`src/rtl/lsu_pkg.sv`:
```
// ============================================================================
// Module      : lsu_pkg
// Description : Shared types and constants for the load/store unit.
// Revision    : 1.0  initial release
// ============================================================================
`default_nettype none

package lsu_pkg;

    localparam int unsigned LSU_WIDTH = 32;
    localparam int unsigned LSU_BYTES = LSU_WIDTH / 8;

    typedef enum logic [1:0] {
        SZ_BYTE    = 2'd0,
        SZ_HALF    = 2'd1,
        SZ_WORD    = 2'd2,
        SZ_ILLEGAL = 2'd3
    } lsu_size_e;

    typedef enum logic [2:0] {
        IDLE   = 3'd0,
        LOAD   = 3'd1,
        STORE  = 3'd2,
        RMW_RD = 3'd3,
        RMW_WR = 3'd4,
        RESP   = 3'd5
    } lsu_state_e;

    function automatic logic is_misaligned(input lsu_size_e sz, input logic [1:0] lo);
        return ((sz == SZ_HALF) && lo[0]) || ((sz == SZ_WORD) && (lo != 2'b00));
    endfunction

endpackage

`default_nettype wire

```
`src/rtl/lsu_align.sv`:
```
// ============================================================================
// Module      : lsu_align
// Description : Combinational load lane extract/extend and store lane merge.
// Revision    : 1.0  initial release
// ============================================================================
`default_nettype none

module lsu_align
    import lsu_pkg::*;
(
    input  logic [1:0]           i_addr_lo,
    input  lsu_size_e            i_size,
    input  logic                 i_unsigned,
    input  logic [LSU_WIDTH-1:0] i_rdata,
    input  logic [LSU_WIDTH-1:0] i_wdata,
    output logic [LSU_WIDTH-1:0] o_load_data,
    output logic [LSU_WIDTH-1:0] o_store_data
);

    logic [7:0]           w_byte;
    logic [15:0]          w_half;
    logic [LSU_BYTES-1:0] w_be;
    logic [LSU_WIDTH-1:0] w_wrep;

    // Misaligned halves use addr[1] only, which aligns them down.
    assign w_byte = i_rdata[{i_addr_lo, 3'b000} +: 8];
    assign w_half = i_addr_lo[1] ? i_rdata[31:16] : i_rdata[15:0];

    always_comb begin
        o_load_data = i_rdata;
        case (i_size)
            SZ_BYTE: o_load_data = {{24{w_byte[7] & ~i_unsigned}}, w_byte};
            SZ_HALF: o_load_data = {{16{w_half[15] & ~i_unsigned}}, w_half};
            default: o_load_data = i_rdata;
        endcase
    end

    always_comb begin
        w_be   = 4'hF;
        w_wrep = i_wdata;
        case (i_size)
            SZ_BYTE: begin
                w_be   = 4'(4'b0001 << i_addr_lo);
                w_wrep = {4{i_wdata[7:0]}};
            end
            SZ_HALF: begin
                w_be   = i_addr_lo[1] ? 4'b1100 : 4'b0011;
                w_wrep = {2{i_wdata[15:0]}};
            end
            default: begin
                w_be   = 4'hF;
                w_wrep = i_wdata;
            end
        endcase
    end

    generate
        for (genvar gi = 0; gi < LSU_BYTES; gi++) begin : g_lane
            assign o_store_data[8*gi +: 8] = w_be[gi] ? w_wrep[8*gi +: 8] : i_rdata[8*gi +: 8];
        end
    endgenerate

endmodule

`default_nettype wire

```
`src/rtl/load_store_unit.sv`:
```
// ============================================================================
// Module      : load_store_unit
// Description : Single-outstanding load/store unit with sub-word RMW stores.
//               Define MISALIGN_TRAP_EN to fault misaligned half/word accesses.
// Revision    : 1.0  initial release
// ============================================================================
`default_nettype none

module load_store_unit
    import lsu_pkg::*;
#(
    parameter int WIDTH = 32
) (
    input  logic             clk,
    input  logic             rst,
    input  logic             req_valid,
    output logic             req_ready,
    input  logic             req_we,
    input  logic [1:0]       req_size,
    input  logic             req_unsigned,
    input  logic [WIDTH-1:0] req_addr,
    input  logic [WIDTH-1:0] req_wdata,
    output logic             resp_valid,
    output logic [WIDTH-1:0] resp_rdata,
    output logic             resp_err,
    output logic             mem_ren,
    output logic             mem_wen,
    output logic [WIDTH-1:0] mem_addr,
    output logic [WIDTH-1:0] mem_wdata,
    input  logic [WIDTH-1:0] mem_rdata
);

    lsu_state_e       r_state;
    logic [WIDTH-1:0] r_addr;
    lsu_size_e        r_size;
    logic             r_unsigned;
    logic [WIDTH-1:0] r_wdata;
    logic             r_err;
    logic [WIDTH-1:0] r_rdata;

    lsu_size_e        w_req_size;
    logic             w_fault;
    logic [WIDTH-1:0] w_load_data;
    logic [WIDTH-1:0] w_store_data;

    assign w_req_size = lsu_size_e'(req_size);

`ifdef MISALIGN_TRAP_EN
    assign w_fault = (w_req_size == SZ_ILLEGAL) || is_misaligned(w_req_size, req_addr[1:0]);
`else
    assign w_fault = (w_req_size == SZ_ILLEGAL);
`endif

    lsu_align u_align (
        .i_addr_lo    (r_addr[1:0]),
        .i_size       (r_size),
        .i_unsigned   (r_unsigned),
        .i_rdata      (mem_rdata),
        .i_wdata      (r_wdata),
        .o_load_data  (w_load_data),
        .o_store_data (w_store_data)
    );

    always_ff @(posedge clk or posedge rst) begin
        if (rst) begin
            r_state    <= IDLE;
            r_addr     <= '0;
            r_size     <= SZ_BYTE;
            r_unsigned <= 1'b0;
            r_wdata    <= '0;
            r_err      <= 1'b0;
            r_rdata    <= '0;
        end else begin
            case (r_state)
                IDLE: begin
                    if (req_valid) begin
                        r_addr     <= req_addr;
                        r_size     <= w_req_size;
                        r_unsigned <= req_unsigned;
                        r_wdata    <= req_wdata;
                        r_rdata    <= '0;
                        r_err      <= w_fault;
                        if (w_fault) begin
                            r_state <= RESP;
                        end else if (!req_we) begin
                            r_state <= LOAD;
                        end else if (w_req_size == SZ_WORD) begin
                            r_state <= STORE;
                        end else begin
                            r_state <= RMW_RD;
                        end
                    end
                end
                LOAD: begin
                    r_rdata <= w_load_data;
                    r_state <= RESP;
                end
                STORE:  r_state <= RESP;
                RMW_RD: r_state <= RMW_WR;
                RMW_WR: r_state <= RESP;
                RESP: begin
                    // Clear so the response fields read as zero outside RESP.
                    r_err   <= 1'b0;
                    r_rdata <= '0;
                    r_state <= IDLE;
                end
                default: r_state <= IDLE;
            endcase
        end
    end

    assign req_ready  = (r_state == IDLE);
    assign resp_valid = (r_state == RESP);
    assign resp_err   = r_err;
    assign resp_rdata = r_rdata;

    assign mem_ren   = (r_state == LOAD) || (r_state == RMW_RD);
    assign mem_wen   = (r_state == STORE) || (r_state == RMW_WR);
    assign mem_addr  = (r_size == SZ_WORD) ? r_addr : {r_addr[WIDTH-1:2], 2'b00};
    assign mem_wdata = mem_wen ? w_store_data : '0;

endmodule

`default_nettype wire
```
`config.mk`:
```
export PLATFORM = ihp-sg13g2
export DESIGN_NAME = load_store_unit
export DESIGN_NICKNAME = d
export VERILOG_FILES = /design/src/rtl/lsu_pkg.sv /design/src/rtl/lsu_align.sv /design/src/rtl/load_store_unit.sv
export SDC_FILE = /design/constraint.sdc
export NUM_CORES = 1
export LEC_CHECK = 0
export ABC_AREA = 1
export BUFFER_PORTS_ARGS = -buffer_cell sg13g2_buf_4
export CORE_ASPECT_RATIO = 0.7
export CORE_MARGIN = 22
export CORE_UTILIZATION = 45
export CTS_CLUSTER_SIZE = 4
export DETAILED_ROUTE_END_ITERATION = 10
export PLACE_DENSITY = 0.69
export SETUP_SLACK_MARGIN = 0.05
export SKIP_LAST_GASP = 1
export SYNTH_ARGS = -nofsm -noshare
export SYNTH_HDL_FRONTEND = slang
export SYNTH_SLANG_ARGS = --single-unit
```
`constraint.sdc`:
```
create_clock -name clk -period 2.8 [get_ports clk]
set_input_delay 0.56 -clock clk [delete_from_list [all_inputs] [get_ports clk]]
set_output_delay 0.56 -clock clk [all_outputs]
set_load 0.05 [all_outputs]
```
==> impl_metrics.ini, run 1 <==
[pwr]
internal_power_mw = 5.16
power.net_switching_mw = 3.14
p_seq_frac = 0.384
p_per_area_mw_per_mm2 = 609
power_frac_clock = 0.157
ir_drop_uv = 12800
p_leak_nw = 618
switching_share = 0.378
power_frac_comb = 0.459

[sta]
fin_setup_tns_ns = 0
clock_skew_ns = 0.0130
hold_viol = 0
fin_hold_ws_ns = 0.293
rsz0062_at_grt = no
fin_crit_ns = 2.30
fmax_ghz = 0.434
tightestPinTransition_ns = 0.449
finalSetupViolCount = 0
slew_headroom = 0.821
final.period_utilization = 0.823
final.setup.worst_slack_ns = 0.495
finalMaxSlewViolations = 0
drv_fanout = 1

[worst_setup_path]
critPathTopFamily = buffers and inverters
cp.arrival_ns = 1.74
worstPathCellList = nor2_2 > buf_1 > nor2_2 > nor2_2 > inv_8 > buf_1 > o21ai_1 > a21oi_1 > buf_4
slowest_delay_ns = 0.27
cp_common_cell = nor2_2
required_ns = 2.24
cp_max_fo = 8
critPathSlowestCell = dfrbpq_1
critPathBufInv = 4
r2r_start = r_addr[1]$_DFFE_PP0P_
end_kind = output pin
startpoint = r_size[0]$_DFFE_PP0P_
path_class = reg2out
start_kind = flop

[clock_network]
clk_transition_reported_paths_ns = 0.03
cts_tree = built
cts-resized-gates = 0
cts_setup_buffers = 0
htreeDepth = 4
ctsHoldBuffers = 0
cts_made_buffers = 17
clockBufferDepth = 2
cts_sinks = 103
root_buffer = buf_8
clkLatencyLatePin_ns = 0.30

[floorplan]
taps = 0
initial_utilization = 0.465
die_area_mm2 = 0.0376
core_mm2 = 0.0216
chipHeight_um = 169
die_w_um = 223
boundaryPins = 204
row_count = 32

[place]
hpwl_um = 23100
gp_congestion = 0.603
dpl_cell_area_mm2 = 0.0128
dpl_worst_slack_ns = 0.853
portBuffers = 203
dp_cells = 834

[routing]
ant_nets = 0
highest_layer = Metal5
drc = 0
metal3WireLength_um = 12800
routedWlPerCell_um = 31.4
drtIter0Drc = 292
metal2_length_um = 13300
viasPerCell = 5.92
dr.pass1.iters = 4
vias = 5094
wl_metal4_um = 770
drt_wl_total_um = 27000

[run_status]
status = finished, violations left
violations = fanout limit

[layout]
area_delta_synth_final_pct = 35.5
drive_above_1_share = 0.278
diodes = 0
final_cell_area_mm2 = 0.0136
final_cells = 860
nets = 956

[grt]
antenna_found_initial = 0
grt_max_degree = 17
grt_pass1_wl_um = 40400
grt_usage = 0.0966
grt_overflow = 0
grt_pass1_vias = 5527

[synth]
yosysTopAreaCellShare = 0.502
synth_common_cells = 140 x nand2_1, 103 x dfrbpq_1, 54 x mux2_1
ys_seq_elements = 103
yosysMostFrequentCell = nand2_1
yosysSeqAreaShare = 0.502
synthCells = 633
syn_nets = 736
yosysWarningCount = 1
synth.distinct_cells = 26
netlist_area_mm2 = 0.0101
synth_top_cell_by_area = dfrbpq_1
synth_flop_cell = dfrbpq_1
syn_area_per_cell_um2 = 15.9
synth_area_leaders = dfrbpq_1 50%, nand2_1 10%, mux2_1 9.7%

[hold_path]
hold_path.class = reg2reg
holdCritStartpoint = resp_rdata[0]$_DFFE_PP0P_

[job]
drv_cap = 0
## cell usage in the layout, fill, tap and decap left out, types with 25 or more instances in the layout
cell	n
nand2_1	140
dfrbpq_1	103
nor2_1	37
a21oi_1	53
o21ai_1	50
mux2_1	54
buf_4	203
inv_1	44
buf_1	65
nand3_1	25
## through the flow
stage / util / power (mW)
final: 0.631 / 8.30
after global routing: 0.631 / 8.70
after CTS: 0.631 / 8.34
after detailed placement: 0.594 / 7.01
after global placement: 0.594 / 6.96
after floorplan: - / 5.78
## path summary, 6_finish.rpt
kind                                              endpoint  slack [ns]  depth (start not counted)
min in group asynchronous           r_addr[13]$_DFFE_PP0P_        0.58                          2
worst min register to register   resp_rdata[0]$_DFFE_PP0P_        0.29                          2
worst max-delay path                         mem_wdata[13]        0.50                          9
max in group asynchronous          r_wdata[15]$_DFFE_PP0P_        1.54                          5
worst max register to register  resp_rdata[21]$_DFFE_PP0P_        1.21                         12
worst min-delay path             resp_rdata[0]$_DFFE_PP0P_        0.29                          2
## cell families after synthesis
logic type / after synthesis / synth area share
buf+inv: 110 / 0.0919
mux: 54 / 0.0975
flops: 103 / 0.502
compound gates: 124 / 0.118
simple gates: 242 / 0.191
## state kept, by name, indices dropped and copies added, names as in the netlist
name and count:
r_addr 32, r_wdata 32, resp_rdata 32, r_state 3, r_size 2, r_unsigned 1, resp_err 1
## final cells by class
cell class,instances,area (um2)
Multi-Input combinational cell,420,4080
Sequential cell,103,5050
Clock inverter,9,49.0
Inverter,40,245
Clock buffer,17,749
Timing Repair Buffer,271,3450
Fill cell,1091,7980
## power by group through the flow
stage	Clock [mW]	Combinational (mW)	Sequential [mW]
floorplan	0	2.39	3.38
global placement	0	3.76	3.20
detailed placement	0	3.80	3.21
CTS	1.32	3.82	3.20
global route	1.38	4.08	3.24
finish	1.30	3.81	3.19
## worst min-delay path: stages (launching register included)
cell and delay (ns):
dfrbpq_1 0.18, nand2_1 0.04, nand2_1 0.04
## layer usage
metal   track usage  up-vias
Metal5            0        -
Metal4     0.000826        8
Metal3        0.167      141
Metal2        0.224     2336
Metal1            -     2609
No activity file was read; power rests on OpenSTA's default activity.
==> inputs of run 2 (changes only) <==
clock period = 2.41 ns   (was 2.8 ns; I/O delays follow)
==> run 2 against run 1 <==
  * The run still ends with fanout limit unresolved
  * Register-to-register slack worse by 0.43 ns
  * Worst hold slack better by 0.0036 ns
  * Clock skew is 0.0057 ns lower
  * Clock power is 17% higher
  * Final cell count is 0.81% higher
  * Power is 17% higher
  * Highest routed layer unchanged
  * Via count is 0.59% higher
  * Die area stayed put
==> impl_metrics.ini, run 2 (synthesized netlist as in run 1, its figures left out) <==
[floorplan]
initial_utilization = 0.465
chipHeight_um = 169
row_count = 32
die_w_um = 223
core_mm2 = 0.0216
die_area_mm2 = 0.0376
boundaryPins = 204
taps = 0

[pwr]
power_frac_comb = 0.461
switching_share = 0.379
power_frac_clock = 0.157
p_seq_frac = 0.382
ir_drop_uv = 7080
p_leak_nw = 607
p_per_area_mw_per_mm2 = 709
power.net_switching_mw = 3.68
p_total_mw = 9.70
internal_power_mw = 6.02

[worst_setup_path]
slowest_delay_ns = 0.29
critPathBufInv = 4
critPathSlowestCell = dfrbpq_1
start_kind = flop
required_ns = 1.93
cp_common_cell = nor2_2
worstPathCellList = inv_4 > nor3_2 > nor2_2 > nor2_2 > inv_8 > buf_1 > o21ai_1 > a21oi_1 > buf_4
critPathTopFamily = simple AND/OR/NAND/NOR gates
path_class = reg2out
cp.arrival_ns = 1.76
cp_max_fo = 8
end_kind = output pin

[sta]
finalSetupViolCount = 0
hold_viol = 0
fin_crit_ns = 2.24
tightestPinTransition_ns = 0.481
drv_fanout = 1
fin_setup_tns_ns = 0
fin_hold_ws_ns = 0.297
clock_skew_ns = 0.00735
slew_headroom = 0.808
rsz0062_at_grt = no
final.period_utilization = 0.931
finalMaxSlewViolations = 0
fmax_ghz = 0.446

[grt]
grt_pass1_vias = 5595
grt_overflow = 0
grt_usage = 0.0974
antenna_found_initial = 0
grt_pass1_wl_um = 40700
grt_max_degree = 17

[clock_network]
cts-resized-gates = 0
clockBufferDepth = 2
cts_tree = built
clkLatencyLatePin_ns = 0.30
root_buffer = buf_8
cts_made_buffers = 17
htreeDepth = 4
cts_setup_buffers = 0
cts_sinks = 103
ctsHoldBuffers = 0
clk_transition_reported_paths_ns = 0.03

[routing]
ant_nets = 0
dr.pass1.iters = 4
viasPerCell = 5.91
drc = 0
vias = 5124
routedWlPerCell_um = 31.8
drtIter0Drc = 224
drt_wl_total_um = 27500

[run_status]
status = finished, violations left
violations = fanout limit

[layout]
multi_input_area_mm2 = 0.00408
final_cell_mix = 203 x buf_4, 140 x nand2_1, 103 x dfrbpq_1, 73 x buf_1, 54 x mux2_1
diodes = 0
nFillCells = 1121
final_common_cell = buf_4
seqCellArea_mm2 = 0.00505
nets = 963
area_delta_synth_final_pct = 36.0
drive_above_1_share = 0.276

[place]
gp_congestion = 0.612
hpwl_um = 23200
portBuffers = 203

[job]
drv_cap = 0

[hold_path]
hold_path.class = reg2reg
## run 2: cell types whose count changed in the layout (fill, tap and decap cells not counted), sizes merged
cell | before | now
buf | 288 | 295
## run 2: layer usage
metal / global-route usage / vias up / wire length (um) / share of wire
Metal1: - / 2614 / - / -
Metal2: 0.221 / 2380 / 13600 / 0.49
Metal3: 0.173 / 128 / 13300 / 0.48
Metal4: 0.000354 / 2 / 574 / 0.021
Metal5: 0 / - / 49 / 0.0018
## run 2: final timing paths
path	start	endpoint	slack (ns)	depth (start not counted)
worst max-delay path	r_addr[1]$_DFFE_PP0P_	mem_wdata[13]	0.17	9
worst min-delay path	resp_rdata[16]$_DFFE_PP0P_	resp_rdata[16]$_DFFE_PP0P_	0.30	2
worst max register to register	r_addr[1]$_DFFE_PP0P_	resp_rdata[10]$_DFFE_PP0P_	0.78	12
worst min register to register	resp_rdata[16]$_DFFE_PP0P_	resp_rdata[16]$_DFFE_PP0P_	0.30	2
max in group asynchronous	rst	resp_rdata[17]$_DFFE_PP0P_	1.28	5
min in group asynchronous	rst	r_wdata[21]$_DFFE_PP0P_	0.56	3
## run 2: area by class of cell
cell class	count	share of cell area
repair buffers	278	0.256
flip-flops and latches	103	0.369
clock buffers	17	0.0548
multi-input cells	420	0.299
inverters	40	0.0181
clock inverters	9	0.00358
## run 2: worst register-to-register path, stage by stage (launching register included)
cell	delay [ns]
dfrbpq_1	0.29
inv_4	0.08
nand2_2	0.05
buf_1	0.18
nor2b_1	0.07
nor2_1	0.09
nand2_1	0.09
nand3_1	0.08
buf_1	0.18
buf_1	0.20
nand2_1	0.10
nand2_1	0.06
o21ai_1	0.06
## run 2: metrics by stage
stage	utilization	setup slack (ns)	instance area (um2)	std cells
after floorplan	-	0.654	10100	633
after global placement	0.596	0.604	12900	840
after detailed placement	0.596	0.509	12900	840
after CTS	0.633	0.171	13700	866
after global routing	0.633	0.0582	13700	867
final	0.633	0.166	13700	867
## run 2: power groups by stage
stage / registers [mW] / logic, mW / clock network, mW
6_report: 3.70 / 4.47 / 1.52
4_1_cts: 3.71 / 4.48 / 1.54
3_5_place_dp: 3.72 / 4.45 / 0
3_3_place_gp: 3.71 / 4.39 / 0
5_1_grt: 3.77 / 4.79 / 1.60
2_1_floorplan: 3.92 / 2.78 / 0
==> inputs of run 3 (changes only) <==
PLACE_DENSITY = unset   (was 0.69)
PLACE_DENSITY_LB_ADDON = 0.15   (was unset)
==> run 3 against run 2 <==
  * Register-to-register slack worse by 0.06 ns
  * Non-clock buffer count is 5 lower
  * Utilization decreased by 0.17 points
  * Routed wire length fell by 0.88%
  * Combinational power decreased by 0.9%
  * Clock skew fell by 0.0013 ns
  * Clock power hardly changed
  * Via count did not move
  * Highest routed layer unchanged
  * Die area unchanged
  * The run still ends with fanout limit unresolved
  * Largest power group unchanged
  * Power down 0.46%
  * Clock-buffer cell count unchanged
==> impl_metrics.ini, run 3 (synthesized netlist as in run 1, its figures left out) <==
[sta]
fin_crit_ns = 2.18
rsz0062_at_grt = no
final.period_utilization = 0.904
drv_fanout = 1
fmax_ghz = 0.459
slew_headroom = 0.832
clock_skew_ns = 0.00602
fin_setup_tns_ns = 0
tightestPinTransition_ns = 0.422
hold_viol = 0
finalMaxSlewViolations = 0
finalSetupViolCount = 0

[clock_network]
clkLatencyLatePin_ns = 0.31
clockBufferDepth = 2
cts-resized-gates = 0
cts_tree = built
cts_sinks = 103
cts_made_buffers = 17
ctsHoldBuffers = 0
clk_transition_reported_paths_ns = 0.03
root_buffer = buf_8
htreeDepth = 4
cts_setup_buffers = 0

[floorplan]
chipHeight_um = 169
die_w_um = 223
die_area_mm2 = 0.0376
core_mm2 = 0.0216
initial_utilization = 0.465
row_count = 32
boundaryPins = 204
taps = 0

[layout]
area_delta_synth_final_pct = 35.6
drive_above_1_share = 0.277
final_cell_mix = 203 x buf_4, 140 x nand2_1, 103 x dfrbpq_1, 68 x buf_1, 54 x mux2_1
diodes = 0
final_common_cell = buf_4
final_util = 0.631
nFillCells = 1098
nets = 958

[worst_setup_path]
reg2regPathDepth = 13
crit_end = mem_wdata[24]
reg2reg_slack_ns = 0.72
end_kind = output pin
required_ns = 1.93
cp_max_fo = 8
r2r_start = r_addr[1]$_DFFE_PP0P_
start_kind = flop
cp.arrival_ns = 1.70
reg2reg_to = resp_rdata[20]$_DFFE_PP0P_
path_class = reg2out
startpoint = r_size[1]$_DFFE_PP0P_

[routing]
routedWlPerCell_um = 31.7
drt_wl_total_um = 27300
ant_nets = 0
metal2_length_um = 13900
vias = 5124
drtIter0Drc = 295
metal3WireLength_um = 12500
drc = 0
dr.pass1.iters = 5
viasPerCell = 5.94
wl_metal4_um = 831

[place]
gp_congestion = 0.558
hpwl_um = 23300
portBuffers = 203

[grt]
grt_pass1_vias = 5447
grt_max_degree = 17
antenna_found_initial = 0
grt_pass1_wl_um = 39900
grt_usage = 0.0967
grt_overflow = 0

[hold_path]
hold_path.class = reg2reg

[run_status]
status = finished, violations left
violations = fanout limit

[job]
drv_cap = 0

[pwr]
p_leak_nw = 615
p_per_area_mw_per_mm2 = 708
ir_drop_uv = 9760
-- run 3: power by group --
| group | internal [mW] | switching [mW] | total [mW] |
|---|---|---|---|
| Sequential | 3.39 | 0.321 | 3.71 |
| Clock | 1.01 | 0.508 | 1.51 |
| Combinational | 1.61 | 2.82 | 4.43 |
-- run 3: layer usage --
metal / GRT usage / part of all wire / vias up
Metal1: - / - / 2604
Metal2: 0.235 / 0.51 / 2360
Metal3: 0.159 / 0.46 / 150
Metal4: 0.000472 / 0.030 / 10
Metal5: 0 / 0.0013 / -
-- run 3: worst max-delay path: stages, from the launching register on --
cell and delay (ns):
dfrbpq_1 0.26, buf_1 0.16, nor2_1 0.29, buf_1 0.20
nand2_1 0.06, and3_1 0.09, nor3_1 0.15, buf_4 0.19
-- run 3: final cells by class --
| cell class | instances | area (um2) | share of cell area |
|---|---|---|---|
| Inverter | 40 | 247 | 0.0181 |
| Clock buffer | 17 | 749 | 0.0550 |
| Sequential cell | 103 | 5050 | 0.370 |
| Multi-Input combinational cell | 420 | 4080 | 0.300 |
| Timing Repair Buffer | 273 | 3460 | 0.254 |
| Clock inverter | 9 | 49.0 | 0.00359 |
-- run 3: worst min-delay path by stage --
stage,cells past startpoint,slack (ns),from,endpoint
after CTS,2,0.30,resp_rdata[3]$_DFFE_PP0P_,resp_rdata[3]$_DFFE_PP0P_
after floorplan,2,0.28,r_wdata[6]$_DFFE_PP0P_,r_wdata[6]$_DFFE_PP0P_
after detailed placement,2,0.29,resp_rdata[3]$_DFFE_PP0P_,resp_rdata[3]$_DFFE_PP0P_
final,2,0.30,resp_rdata[18]$_DFFE_PP0P_,resp_rdata[18]$_DFFE_PP0P_
after global placement,2,0.29,resp_rdata[1]$_DFFE_PP0P_,resp_rdata[1]$_DFFE_PP0P_
after global routing,2,0.31,resp_rdata[0]$_DFFE_PP0P_,resp_rdata[0]$_DFFE_PP0P_
-- run 3: stage by stage --
step	setup WS [ns]	cells	total power, mW	instance area, um2	hold slack, ns
3_5_place_dp	0.590	836	8.15	12800	0.290
3_3_place_gp	0.610	836	8.06	12800	0.288
5_1_grt	0.138	862	10.1	13600	0.309
2_1_floorplan	0.654	633	6.70	10100	0.279
4_1_cts	0.249	862	9.69	13600	0.298
6_report	0.231	862	9.65	13600	0.297
